--- config.mk ---
export PLATFORM = ihp-sg13g2
export DESIGN_NAME = pipeline_controller
export DESIGN_NICKNAME = d
export VERILOG_FILES = /design/src/rtl/hazard_pkg.sv /design/src/rtl/hazard_detect.sv /design/src/rtl/pipeline_controller.sv
export SDC_FILE = /design/constraint.sdc
export NUM_CORES = 1
export LEC_CHECK = 0
export BUFFER_PORTS_ARGS = -buffer_cell sg13g2_buf_4
export CELL_PAD_IN_SITES_DETAIL_PLACEMENT = 2
export CELL_PAD_IN_SITES_GLOBAL_PLACEMENT = 2
export CORE_MARGIN = 18
export CORE_UTILIZATION = 35
export CTS_CLUSTER_DIAMETER = 80
export CTS_CLUSTER_SIZE = 6
export DETAILED_ROUTE_END_ITERATION = 7
export GPL_TIMING_DRIVEN = 0
export PLACE_DENSITY_LB_ADDON = 0.1
export SYNTH_ARGS = -nofsm -noshare
export SYNTH_HDL_FRONTEND = slang
export SYNTH_SLANG_ARGS = --single-unit
--- constraint.sdc ---
create_clock -name clk -period 2.85 [get_ports clk]
set_input_delay 0.57 -clock clk [delete_from_list [all_inputs] [get_ports clk]]
set_output_delay 0.57 -clock clk [all_outputs]
set_load 0.1 [all_outputs]
--- src/rtl/hazard_pkg.sv ---
// Shared types for the pipeline hazard controller: FSM states, register index
// type and a width helper for the small internal counters.
package hazard_pkg;

    typedef enum logic [1:0] {
        RUN    = 2'd0,
        DRAIN  = 2'd1,
        HALTED = 2'd2
    } state_t;

    typedef logic [4:0] reg_idx_t;

    localparam reg_idx_t REG_ZERO = 5'd0;

    // Bits needed to hold values 0..max_val (at least one).
    function automatic int cnt_width(input int max_val);
        int w;
        w = 1;
        for (int i = 1; i < 31; i++) begin
            if ((max_val >> i) != 0) begin
                w = i + 1;
            end else begin
                w = w;
            end
        end
        return w;
    endfunction

endpackage

--- src/rtl/hazard_detect.sv ---
// Load-use hazard compare: a load in EX whose destination is read by the
// instruction in ID. Writes to register zero never create a dependency.
module hazard_detect
    import hazard_pkg::*;
(
    input  reg_idx_t id_rs,
    input  reg_idx_t id_rt,
    input  logic     id_uses_rs,
    input  logic     id_uses_rt,
    input  logic     ex_mem_read,
    input  reg_idx_t ex_rt,
    output logic     load_use
);

    logic w_rs_hit;
    logic w_rt_hit;

    assign w_rs_hit = id_uses_rs && (ex_rt == id_rs);
    assign w_rt_hit = id_uses_rt && (ex_rt == id_rt);
    assign load_use = ex_mem_read && (ex_rt != REG_ZERO) && (w_rs_hit || w_rt_hit);

endmodule

--- src/rtl/pipeline_controller.sv ---
// Hazard and sequencing controller for the five-stage pipeline: load-use
// stalls, branch/jump flushes, memory wait states with timeout, HLT drain.
module pipeline_controller
    import hazard_pkg::*;
#(
    parameter int DRAIN_CYCLES = 3,
    parameter int MEM_TIMEOUT  = 15,
    parameter int CNT_W        = 16
) (
    input  logic             clk,
    input  logic             reset,
    input  reg_idx_t         id_rs,
    input  reg_idx_t         id_rt,
    input  logic             id_uses_rs,
    input  logic             id_uses_rt,
    input  logic             id_jump,
    input  logic             id_hlt,
    input  logic             ex_mem_read,
    input  reg_idx_t         ex_rt,
    input  logic             ex_branch_taken,
    input  logic             mem_req,
    input  logic             mem_ready,
    output logic             pc_write,
    output logic             if_id_write,
    output logic             if_id_flush,
    output logic             id_ex_bubble,
    output logic             pipe_hold,
    output logic             mem_wb_bubble,
    output logic             halted,
    output logic             mem_err,
    output logic [CNT_W-1:0] stall_count
);

    localparam int DRAIN_W = cnt_width(DRAIN_CYCLES);
    localparam int WAIT_W  = cnt_width(MEM_TIMEOUT);

    state_t               r_state;
    state_t               w_next_state;
    logic [DRAIN_W-1:0]   r_drain_cnt;
    logic [WAIT_W-1:0]    r_wait_cnt;
    logic                 r_mem_err;
    logic [CNT_W-1:0]     r_stall_count;
    logic                 w_wait;
    logic                 w_lu;
    logic                 w_timeout;
    logic                 w_enter_drain;

    hazard_detect u_hazard_detect (
        .id_rs       (id_rs),
        .id_rt       (id_rt),
        .id_uses_rs  (id_uses_rs),
        .id_uses_rt  (id_uses_rt),
        .ex_mem_read (ex_mem_read),
        .ex_rt       (ex_rt),
        .load_use    (w_lu)
    );

    assign w_wait        = mem_req && !mem_ready;
    // The wait that would make the counter reach MEM_TIMEOUT is the fatal one.
    assign w_timeout     = w_wait && (r_state != HALTED) &&
                           (r_wait_cnt == WAIT_W'(MEM_TIMEOUT - 1));
    assign w_enter_drain = (r_state == RUN) && !w_wait && !ex_branch_taken &&
                           !w_lu && id_hlt;

    // State register.
    always_ff @(posedge clk or posedge reset) begin
        if (reset) begin
            r_state <= RUN;
        end else begin
            r_state <= w_next_state;
        end
    end

    // Next-state selection.
    always_comb begin
        w_next_state = r_state;
        case (r_state)
            RUN: begin
                if (w_timeout) begin
                    w_next_state = HALTED;
                end else if (w_enter_drain) begin
                    w_next_state = DRAIN;
                end else begin
                    w_next_state = RUN;
                end
            end
            DRAIN: begin
                if (w_timeout) begin
                    w_next_state = HALTED;
                end else if (!w_wait && (r_drain_cnt == DRAIN_W'(1))) begin
                    w_next_state = HALTED;
                end else begin
                    w_next_state = DRAIN;
                end
            end
            HALTED:  w_next_state = HALTED;
            default: w_next_state = RUN;
        endcase
    end

    // Output decode with RUN-state priority: wait, branch, load-use, HLT, jump.
    always_comb begin
        pc_write      = 1'b0;
        if_id_write   = 1'b0;
        if_id_flush   = 1'b0;
        id_ex_bubble  = 1'b0;
        pipe_hold     = 1'b0;
        mem_wb_bubble = 1'b0;
        halted        = 1'b0;
        case (r_state)
            RUN: begin
                if (w_wait) begin
                    pipe_hold     = 1'b1;
                    mem_wb_bubble = 1'b1;
                end else if (ex_branch_taken) begin
                    pc_write      = 1'b1;
                    if_id_flush   = 1'b1;
                    id_ex_bubble  = 1'b1;
                end else if (w_lu || id_hlt) begin
                    id_ex_bubble  = 1'b1;
                end else if (id_jump) begin
                    pc_write      = 1'b1;
                    if_id_flush   = 1'b1;
                end else begin
                    pc_write      = 1'b1;
                    if_id_write   = 1'b1;
                end
            end
            DRAIN: begin
                id_ex_bubble = 1'b1;
                if (w_wait) begin
                    pipe_hold     = 1'b1;
                    mem_wb_bubble = 1'b1;
                end else begin
                    pipe_hold     = 1'b0;
                end
            end
            HALTED: begin
                pipe_hold     = 1'b1;
                id_ex_bubble  = 1'b1;
                mem_wb_bubble = 1'b1;
                halted        = 1'b1;
            end
            default: begin
                pc_write = 1'b0;
            end
        endcase
    end

    // Drain and consecutive-wait counters; a wait cycle freezes the drain count.
    always_ff @(posedge clk or posedge reset) begin
        if (reset) begin
            r_drain_cnt <= '0;
            r_wait_cnt  <= '0;
        end else begin
            if (w_enter_drain) begin
                r_drain_cnt <= DRAIN_W'(DRAIN_CYCLES);
            end else if ((r_state == DRAIN) && !w_wait && (r_drain_cnt != '0)) begin
                r_drain_cnt <= r_drain_cnt - DRAIN_W'(1);
            end else begin
                r_drain_cnt <= r_drain_cnt;
            end
            if (w_wait && (r_state != HALTED) && !w_timeout) begin
                r_wait_cnt <= r_wait_cnt + WAIT_W'(1);
            end else begin
                r_wait_cnt <= '0;
            end
        end
    end

    // Sticky timeout flag and saturating stall-cycle counter.
    always_ff @(posedge clk or posedge reset) begin
        if (reset) begin
            r_mem_err     <= 1'b0;
            r_stall_count <= '0;
        end else begin
            r_mem_err <= r_mem_err || w_timeout;
            if (!pc_write && (r_state != HALTED) && (r_stall_count != {CNT_W{1'b1}})) begin
                r_stall_count <= r_stall_count + CNT_W'(1);
            end else begin
                r_stall_count <= r_stall_count;
            end
        end
    end

    assign mem_err     = r_mem_err;
    assign stall_count = r_stall_count;

endmodule

======== Yosys cells after proc, flatten, opt, wreduce, memory -nomap -nowiden ========
Index checks and enable logic that the tools add are counted.
W data, S select, Z words.
word-level totals
  logic and storage cells ................. 77
  flip-flop bits (word level) ............. 25
  output and inout port bits .............. 24
  bits of input ports ..................... 25
operators by class
  reduce and logical (&&, ||, !) cells .... 32
  add/sub/neg operators ................... 3
  muxes and demuxes ....................... 29
  eq/ne operators ......................... 8
operator list
  cell                     number
  $mux W1                  20
  $logic_and A1 B1 Y1      17
  $add A16 B1 Y16 const B  1
  $ne A16 B16 Y1 const B   1
  $eq A5 B5 Y1             2
  $mux W2                  5
  $logic_not A1 Y1         6
  $pmux W2 S3              1
  $reduce_bool A5 Y1       1
  $add A4 B1 Y4 const B    1
  $eq A2 B1 Y1 const B     2
  $eq A4 B4 Y1 const B     1
  $mux W4                  1
  $pmux W1 S2              2
  $reduce_bool A2 Y1       2
  $reduce_or A2 Y1         2
  $logic_or A1 B1 Y1       3
  $eq A2 B2 Y1 const B     1
  $logic_not A2 Y1         1
  $ne A2 B2 Y1 const B     1
  $sub A2 B1 Y2 const B    1

======== Logic depth before layout (Yosys ltp) ========
Gate-level depths: netlist of run 1.
  depth after elaboration ................. 12
  gate-level depth with buffers ........... 8
  mapped depth without buffers ............ 7

======== By module ========
A second synthesis of run 1 with hierarchy kept.
second synthesis, totals
  cells, all modules ...................... 156
  area total of the unflattened synthesis .. 2,571.0 µm²
modules (own cells, without submodules)
  module               seq. area each (µm²)  cells each  instances  area an instance (µm²)
  pipeline_controller  1,224.7               139         1          2,329.7
  hazard_detect        0.0                   17          1          241.3

======== Worst setup path before layout of run 1 ========
Ideal clock, no wire load.
  path kind ............................... in2out
  start point ............................. input port ex_rt[3]
  end point ............................... output port if_id_write
  cell stages on the path ................. 4
  path buffers ............................ 0
  required time ........................... 2,280 ps
  arrival time ............................ 2,300 ps
  path slack .............................. -20 ps
  cell sequence ........................... or4_1 o21ai_1 o21ai_1 nor4_1
on the way
  cells in the longest elaborated chain, start to end .. 9
  elaborated cells on any way between the ends .. 13
ends and longest elaborated chain
  item                                           line                                      RTL
  start: declaration                             pipeline_controller.sv:19                 input reg_idx_t ex_rt,
  $eq A5 B5 Y1, on equally long branches         hazard_detect.sv:18, hazard_detect.sv:19
  $logic_and A1 B1 Y1, on equally long branches  hazard_detect.sv:18, hazard_detect.sv:19
  $logic_or A1 B1 Y1                             hazard_detect.sv:20                       assign load_use = ex_mem_read && (ex_rt != REG_ZERO) && (w_rs_hit || w_rt_hit);
  $logic_and A1 B1 Y1 (*)                        hazard_detect.sv:20
  $logic_or A1 B1 Y1 (*)                         pipeline_controller.sv:119                end else if (w_lu || id_hlt) begin
  $mux W1 (*)                                    pipeline_controller.sv:119
  $mux W1 (*)                                    pipeline_controller.sv:115                end else if (ex_branch_taken) begin
  $mux W1 (*)                                    pipeline_controller.sv:112                if (w_wait) begin
  $mux W1 (*)                                    pipeline_controller.sv:110                case (r_state)
  end: declaration                               pipeline_controller.sv:24                 output logic if_id_write,
Mark *: on every way between the ends. The rest lies on a longest branch, timed or not.

======== Final worst setup path of run 1 ========
  start point ............................. input port ex_rt[0]
  end point ............................... output port id_ex_bubble
on the way
  cells in the longest elaborated chain, start to end .. 9
  elaborated cells on any way between the ends .. 13
ends and longest elaborated chain
  item                                           line                                      RTL
  $eq A5 B5 Y1, on equally long branches         hazard_detect.sv:18, hazard_detect.sv:19
  $logic_and A1 B1 Y1, on equally long branches  hazard_detect.sv:18, hazard_detect.sv:19
  $logic_or A1 B1 Y1                             hazard_detect.sv:20
  $logic_and A1 B1 Y1 (*)                        hazard_detect.sv:20
  $logic_or A1 B1 Y1 (*)                         pipeline_controller.sv:119
  $mux W1 (*)                                    pipeline_controller.sv:119
  $mux W1 (*)                                    pipeline_controller.sv:115
  $mux W1 (*)                                    pipeline_controller.sv:112
  $pmux W1 S2 (*)                                pipeline_controller.sv:110
  end: declaration                               pipeline_controller.sv:26                 output logic id_ex_bubble,
Marks and branches as above.

==> results of run 1 <==
-- path summary, 6_finish.rpt --
path	start	end	slack, ns	cells past startpoint
setup / recovery	ex_rt[0]	id_ex_bubble	0.60	8
hold / removal	stall_count[10]	stall_count[10]	0.30	1
setup reg to reg	stall_count[1]	stall_count[10]	1.39	7
hold reg to reg	stall_count[10]	stall_count[10]	0.30	1
max in group asynchronous	reset	stall_count[8]	1.58	5
min in group asynchronous	reset	stall_count[15]	0.73	3
-- critical path: cells and delay by family --
family,cells,cell delay [ns]
buffers and inverters,2,0.24
AOI/OAI and AO/OA,3,0.53
xor gates and xnor gates,1,0.11
and+or+nand+nor,2,0.22
-- routing by layer --
metal / global-route usage, % / share of wire, % / wire [um] / vias to the layer above
Metal1: - / - / - / 666
Metal2: 14.74 / 56 / 3214 / 530
Metal3: 8.893 / 43 / 2475 / 4
Metal4: 0 / 0.23 / 13 / 0
Metal5: 0 / 0 / 0 / -
-- cells in the mapped netlist --
cell type / count
nor4_2: 2
or2_1: 2
nand2b_1: 8
dfrbpq_1: 25
a21oi_1: 8
or4_1: 1
and2_1: 5
mux2_1: 1
inv_1: 17
nor3_1: 9
a22oi_1: 2
xnor2_1: 8
nor2b_1: 3
o21ai_1: 11
nor4_1: 3
a21o_1: 2
or3_1: 1
buf_1: 2
nand3b_1: 1
nand2_1: 7
nand3_1: 3
xor2_1: 15
nand4_1: 3
and4_1: 1
nor2_1: 19
-- flip-flops by register name, indices dropped and copies added (netlist names) --
| register | count |
|---|---|
| r_wait_cnt | 4 |
| r_state | 2 |
| stall_count | 16 |
| r_drain_cnt | 2 |
| mem_err | 1 |
-- layout by cell type, fill, tap and decap left out --
cell type and count:
nand3_1 3, nor3_1 9, nand4_1 3, and4_1 1
a21oi_1 8, nor4_1 2, nor2b_1 3, nor2_1 19
nand2b_1 8, xor2_1 15, mux2_1 1, or4_1 1
a22oi_1 2, inv_1 20, o21ai_1 11, and2_1 5
nand2_1 7, nand3b_1 1, buf_1 6, a21o_1 2
nor4_2 3, xnor2_1 8, buf_4 53, or2_1 2
or3_1 1, dfrbpq_1 25
-- layout make-up --
| cell class | count | area share (%) |
|---|---|---|
| Sequential cell | 25 | 36.53 |
| Multi-Input combinational cell | 115 | 35.98 |
| Timing Repair Buffer | 52 | 21.65 |
| Inverter | 17 | 2.760 |
| Clock buffer | 5 | 2.165 |
| Clock inverter | 3 | 0.4870 |
| Buffer | 2 | 0.4329 |
-- power breakdown --
group          switching (uW)  internal, uW
Combinational             480           202
Clock                    78.8          68.1
Sequential               62.3           599
-- logic make-up after synthesis --
family          Yosys count  share of synthesized area [%]
simple gates             68                          24.70
flops                    25                          48.46
buf+inv                  19                          4.236
compound gates           23                          8.684
mux                       1                         0.7179
xor+xnor                 23                          13.21
-- per-stage QoR --
step | setup slack (ns) | util (%) | std cells
3_5_place_dp | 0.6000 | 46.46 | 211
2_1_floorplan | 0.3185 | - | 159
3_3_place_gp | 0.6169 | 46.05 | 207
6_report | 0.6036 | 47.73 | 219
5_1_grt | 0.5207 | 47.73 | 219
4_1_cts | 0.5983 | 47.73 | 219
==> impl_metrics.json, run 1 <==
{
  "cts_tree": "done",
  "dp_hpwl_mm": 4.714,
  "fin_skew_ns": 0.005718,
  "drt-initial-drc-count": 32,
  "synth_area_leaders": "dfrbpq_1 48%, xor2_1 8.6%, nor2_1 5.5%",
  "synth_area_leader_cell": "dfrbpq_1",
  "crit_chain": "buf_4, xor2_1, nor4_2, a22oi_1, o21ai_1, o21ai_1, nand3_1, buf_4",
  "cp-end-kind": "primary output",
  "area_growth_pct": 32.66,
  "yosysUniqueCellTypes": 25,
  "setup_violations": 0,
  "ios": 49,
  "start_util_pct": 35.98,
  "gp_congestion": 0.5611,
  "ys_ff_latch": 25,
  "rsz0062_at_grt": "no",
  "power_density_mw_per_mm2": 444.3,
  "finalSetupTns_ns": 0,
  "cts_hold_buf": 0,
  "fillerInstances": 473,
  "drv_fanout": 0,
  "crit_path_max_fanout": 5,
  "grt_max_degree": 9,
  "period_share_pct": 78.82,
  "yosysTopAreaCellShare_pct": 48.46,
  "final_area_sq_mm": 0.003353,
  "drv_slew": 0,
  "ctsResizeCount": 0,
  "max_cap_violations": 0,
  "slowest_delay_ns": 0.29,
  "viasPerCell": 5.479,
  "grt_pass1_wl_mm": 9.151,
  "synth_nets": 184,
  "synth_cells": 159,
  "root_buffer": "buf_4",
  "ant_nets": 0,
  "timing.fmax_ghz": 0.4452,
  "clock_sinks": 25,
  "n_tap_cell": 0,
  "grt-ovfl-total": 0,
  "fp.dieH_um": 121.0,
  "dieArea_sq_mm": 0.01464,
  "fin_crit_ns": 2.246,
  "grtUsageTotal_pct": 5.737,
  "routed_wl_mm": 5.703,
  "vias": 1200,
  "drc": 0,
  "cp-start-kind": "input port",
  "ys_warn_count": 1,
  "worstPathArrival_ns": 1.68,
  "p_total_uw": 1490,
  "clk_pin_slew_worst_paths_ns": 0.04,
  "finalNetCount": 243,
  "wl_per_cell_um": 26.04,
  "synth_area_per_cell_sq_um": 15.90,
  "diodes": 0,
  "drt-pass1-iter-count": 4,
  "hold_slack_ns": 0.3015,
  "status": "completed",
  "synth-seq-area-share_pct": 48.46,
  "drive_gt1_share_pct": 25.57,
  "holdCritPathClass": "reg -> reg",
  "crit_required_ns": 2.28,
  "worst_pin_slew_ns": 0.3100,
  "insertion_delay_ns": 0.20,
  "syn_area_sq_mm": 0.002527,
  "p_leak_uw": 0.2399,
  "die_w_um": 121.0,
  "slew_headroom_pct": 87.64,
  "io_buffers": 48,
  "cts_buffer_depth": 2,
  "fp.coreArea_sq_mm": 0.007025,
  "cts_made_buffers": 5,
  "seq_area_sq_mm": 0.001225,
  "slowest_stage": "o21ai_1",
  "cts_setup_buffers": 0,
  "placed_area_sq_mm": 0.003264,
  "multi_input_area_sq_mm": 0.001207,
  "antenna_found_initial": 0,
  "grt_pass1_vias": 1390,
  "path_class": "in -> out",
  "finalHoldViolCount": 0,
  "clock_tree.htree_level_count": 2,
  "ir_worst_vdd_uv": 2567,
  "row_count": 22
}
(Power assumes the default switching activity.)
==> run 2: changes to the inputs <==
Settings changed: CORE_UTILIZATION 35 to 32.
Clock period 2.85 ns to 2.3 ns, I/O delays scaled along.
==> impl_metrics.json, run 2 (synthesis gave the netlist of run 1 again) <==
{
  "grt_pass1_wl_mm": 8.985,
  "start_util_pct": 32.92,
  "worst_pin_slew_ns": 0.3259,
  "io_buffers": 48,
  "finalNetCount": 243,
  "largest_reg_flops": 16,
  "layout_commonest_cell": "buf_4",
  "setup_violations": 0,
  "period_share_pct": 87.60,
  "finalSetupTns_ns": 0,
  "routed_wl_mm": 5.744,
  "grt-ovfl-total": 0,
  "ios": 49,
  "drt-pass1-iter-count": 4,
  "fp.dieH_um": 124.9,
  "cp-start-kind": "input port",
  "drt-initial-drc-count": 51,
  "die_w_um": 124.9,
  "diodes": 0,
  "rr_startpoint": "stall_count[1]",
  "final_cell_mix": "53 x buf_4, 25 x dfrbpq_1, 20 x inv_1",
  "hold_slack_ns": 0.2992,
  "drv_fanout": 0,
  "grtUsageTotal_pct": 5.268,
  "grt_max_degree": 9,
  "clock_sinks": 25,
  "cts_setup_buffers": 0,
  "hold_path_depth": 1,
  "ant_nets": 0,
  "path_class": "in -> out",
  "clk_pin_slew_worst_paths_ns": 0.04,
  "cts_buffer_depth": 2,
  "crit_chain": "buf_4, or4_1, o21ai_1, o21ai_1, o21ai_1, nor2b_1, buf_4",
  "n_tap_cell": 0,
  "slew_headroom_pct": 87.00,
  "insertion_delay_ns": 0.19,
  "dp_hpwl_mm": 4.883,
  "antenna_found_initial": 0,
  "row_count": 23,
  "worstPathArrival_ns": 1.55,
  "wl_per_cell_um": 26.23,
  "critPathLaunch": "ex_rt[3]",
  "root_buffer": "buf_4",
  "cts_tree": "done",
  "cpMostUsedCell": "o21ai_1",
  "cts_made_buffers": 5,
  "status": "completed",
  "fp.coreArea_sq_mm": 0.007679,
  "vias": 1231,
  "max_cap_violations": 0,
  "fillerInstances": 522,
  "power_density_mw_per_mm2": 550.5,
  "gp_congestion": 0.5089,
  "finalHoldViolCount": 0,
  "hold_start": "stall_count[3]",
  "fin_util_pct": 43.69,
  "fin_crit_ns": 2.015,
  "p_leak_uw": 0.2811,
  "clock_tree.htree_level_count": 2,
  "cp-end-kind": "primary output",
  "pre_cts_slack_ns": 0.2593,
  "crit_required_ns": 1.84,
  "drc": 0,
  "drive_gt1_share_pct": 26.03,
  "postLayoutSetupSlackWorst_ns": 0.2853,
  "area_growth_pct": 32.74,
  "ir_worst_vdd_uv": 4403,
  "ctsResizeCount": 0,
  "rsz0062_at_grt": "no",
  "holdCritPathClass": "reg -> reg",
  "cts_hold_buf": 0,
  "crit_path_max_fanout": 5,
  "timing.fmax_ghz": 0.4963,
  "drv_slew": 0,
  "viasPerCell": 5.621,
  "slowest_stage": "or4_1",
  "rr_worst_depth": 7,
  "dieArea_sq_mm": 0.01559,
  "slowest_delay_ns": 0.21,
  "grt_pass1_vias": 1330,
  "fin_skew_ns": 0.003519
}
run 2: changes by cell type in the layout (fill, tap and decap cells not counted):
| cell | before | now |
|---|---|---|
| buf_1 | 6 | 5 |
| buf_2 | 0 | 1 |
run 2: layout make-up:
type	instances	area, sq um	share of cell area [%]
Clock buffer	5	72.58	2.163
Clock inverter	3	16.33	0.4867
Inverter	17	92.53	2.758
Timing Repair Buffer	52	725.8	21.63
Multi-Input combinational cell	115	1207	35.97
Sequential cell	25	1225	36.51
Buffer	2	16.33	0.4867
run 2: critical path, delay by kind of cell:
| kind | cells | cell delay, ns |
|---|---|---|
| AND/OR/NAND/NOR | 2 | 0.35 |
| buffers and inverters | 2 | 0.26 |
| AO/OA/AOI/OAI | 3 | 0.50 |
run 2: path summary, 6_finish.rpt:
kind / to / slack (ns)
max: if_id_flush / 0.29
min: stall_count[3] / 0.30
max reg2reg: stall_count[10] / 0.86
min reg2reg: stall_count[3] / 0.30
max in group asynchronous: stall_count[14] / 1.14
min in group asynchronous: stall_count[9] / 0.61
run 2: layer usage:
| layer | routed length [um] | GRT usage [%] |
|---|---|---|
| Metal2 | 3508 | 15.29 |
| Metal3 | 2173 | 6.903 |
| Metal4 | 61 | 0 |
| Metal5 | 0 | 0 |
run 2: stage by stage:
step | power (uW) | area, sq um | std cells
2_1_floorplan | 1435 | 2540 | 159
3_3_place_gp | 1664 | 3237 | 207
3_5_place_dp | 1689 | 3266 | 211
4_1_cts | 1870 | 3355 | 219
5_1_grt | 1933 | 3355 | 219
6_report | 1847 | 3355 | 219
run 2: report_power, final:
| part | internal (uW) | switching [uW] |
|---|---|---|
| Clock | 84.3 | 94.2 |
| Sequential | 742 | 81.7 |
| Combinational | 251 | 593 |
| Total | 1080 | 769 |
==> run 3: changes to the inputs <==
Settings changed: MAX_ROUTING_LAYER from default to Metal4, REMOVE_ABC_BUFFERS from default to 1, SLEW_MARGIN from default to 15.
==> impl_metrics.json, run 3 (synthesis gave the netlist of run 1 again) <==
{
  "status": "completed",
  "layout_commonest_cell": "buf_4",
  "root_buffer": "buf_4",
  "fin_crit_ns": 2.036,
  "drive_gt1_share_pct": 25.35,
  "power_density_mw_per_mm2": 556.9,
  "hold_start": "stall_count[5]",
  "grtUsageTotal_pct": 7.648,
  "drv_fanout": 0,
  "r2r_setup_slack_ns": 0.80,
  "p_leak_uw": 0.2843,
  "drc": 0,
  "cts_made_buffers": 5,
  "clock_sinks": 25,
  "final_cell_mix": "53 x buf_4, 25 x dfrbpq_1, 20 x inv_1",
  "worstPathArrival_ns": 1.58,
  "diodes": 0,
  "grt_pass1_wl_mm": 9.424,
  "ir_worst_vdd_uv": 6617,
  "power_switching_uw": 779.5,
  "rsz0062_at_grt": "no",
  "grt_max_degree": 9,
  "crit_path_max_fanout": 5,
  "holdCritPathClass": "reg -> reg",
  "rr_startpoint": "stall_count[3]",
  "routed_wl_mm": 6.036,
  "largest_reg_flops": 16,
  "rr_endpoint": "stall_count[10]",
  "die_w_um": 124.9,
  "grt-ovfl-total": 0,
  "start_util_pct": 32.92,
  "finalHoldViolCount": 0,
  "finalSetupTns_ns": 0,
  "period_share_pct": 88.50,
  "dieArea_sq_mm": 0.01559,
  "cts_setup_buffers": 0,
  "path_class": "in -> out",
  "io_buffers": 48,
  "cts_tree": "done",
  "row_count": 23,
  "slew_headroom_pct": 83.21,
  "clock_tree.htree_level_count": 2,
  "antenna_found_initial": 0,
  "drv_slew": 0,
  "power_frac_seq_pct": 44.4,
  "swShare_pct": 42.07,
  "crit_chain": "buf_4, xor2_1, nor4_2, a22oi_1, o21ai_1, o21ai_1, nand3_1, buf_4",
  "cp-end-kind": "primary output",
  "cts_hold_buf": 0,
  "n_tap_cell": 0,
  "cp-start-kind": "input port",
  "fp.coreArea_sq_mm": 0.007679,
  "drt-initial-drc-count": 28,
  "drt-pass1-iter-count": 4,
  "viasPerCell": 5.553,
  "power.share.clock_pct": 10.1,
  "worst_pin_slew_ns": 0.4210,
  "area_growth_pct": 31.66,
  "clk_pin_slew_worst_paths_ns": 0.06,
  "grt_pass1_vias": 1392,
  "wl_per_cell_um": 27.82,
  "timing.fmax_ghz": 0.4913,
  "p_int_uw": 1073,
  "gp_congestion": 0.7031,
  "vias": 1205,
  "slowest_delay_ns": 0.29,
  "fp.dieH_um": 124.9,
  "slowest_stage": "o21ai_1",
  "rr_worst_depth": 6,
  "finalNetCount": 241,
  "ios": 49,
  "setup_violations": 0,
  "crit_required_ns": 1.84,
  "cp-endpoint": "id_ex_bubble",
  "max_cap_violations": 0,
  "ctsResizeCount": 0,
  "combPwrFrac_pct": 45.5,
  "insertion_delay_ns": 0.20,
  "hold_slack_ns": 0.3035,
  "fin_skew_ns": 0.009367,
  "ant_nets": 0,
  "cts_buffer_depth": 2,
  "critPathLaunch": "ex_rt[2]",
  "dp_hpwl_mm": 4.882
}
run 3: how the worst min path moves through the flow:
stage	to	slack [ns]	cells past startpoint
floorplan	r_drain_cnt[1]	0.29	2
CTS	stall_count[5]	0.31	1
detailed placement	stall_count[10]	0.29	1
finish	stall_count[5]	0.30	1
global placement	stall_count[3]	0.28	1
global route	stall_count[5]	0.31	1
run 3: layout make-up:
| cell class | instances | area (sq um) |
|---|---|---|
| inverter | 17 | 92.53 |
| clock buffer | 5 | 72.58 |
| fill | 519 | 4351 |
| sequential | 25 | 1225 |
| clock inverter | 3 | 16.33 |
| multi-input combinational | 115 | 1196 |
| timing repair buffer | 52 | 725.8 |
run 3: routing by layer:
layer,part of all wire (%),wire length [um],global-route usage [%]
Metal2,58,3482,14.62
Metal4,0.40,24,0.1214
Metal3,42,2529,8.061
Metal5,0,0,-
run 3: power by group through the flow:
stage	Sequential [uW]	Combinational (uW)	Clock [uW]
after floorplan	1060	365	0
after global placement	822	831	0
after detailed placement	831	850	0
after CTS	824	854	194
after global routing	835	892	208
final	822	844	187
run 3: critical path, delay by kind of cell:
kind / cells / cell delay (ns)
simple gates: 2 / 0.21
compound gates: 3 / 0.56
xor+xnor: 1 / 0.11
buf+inv: 2 / 0.23
run 3: stage by stage:
stage               instance area [sq um]  total power [uW]  std cells  utilization (%)  worst slack (ns)
finish                               3328              1853        217            43.34            0.2644
global route                         3328              1936        217            43.34            0.1555
CTS                                  3328              1872        217            43.34            0.2584
detailed placement                   3239              1682        209            42.18            0.2591
global placement                     3210              1653        205            41.80            0.2871
floorplan                            2513              1428        157                -           -0.3501
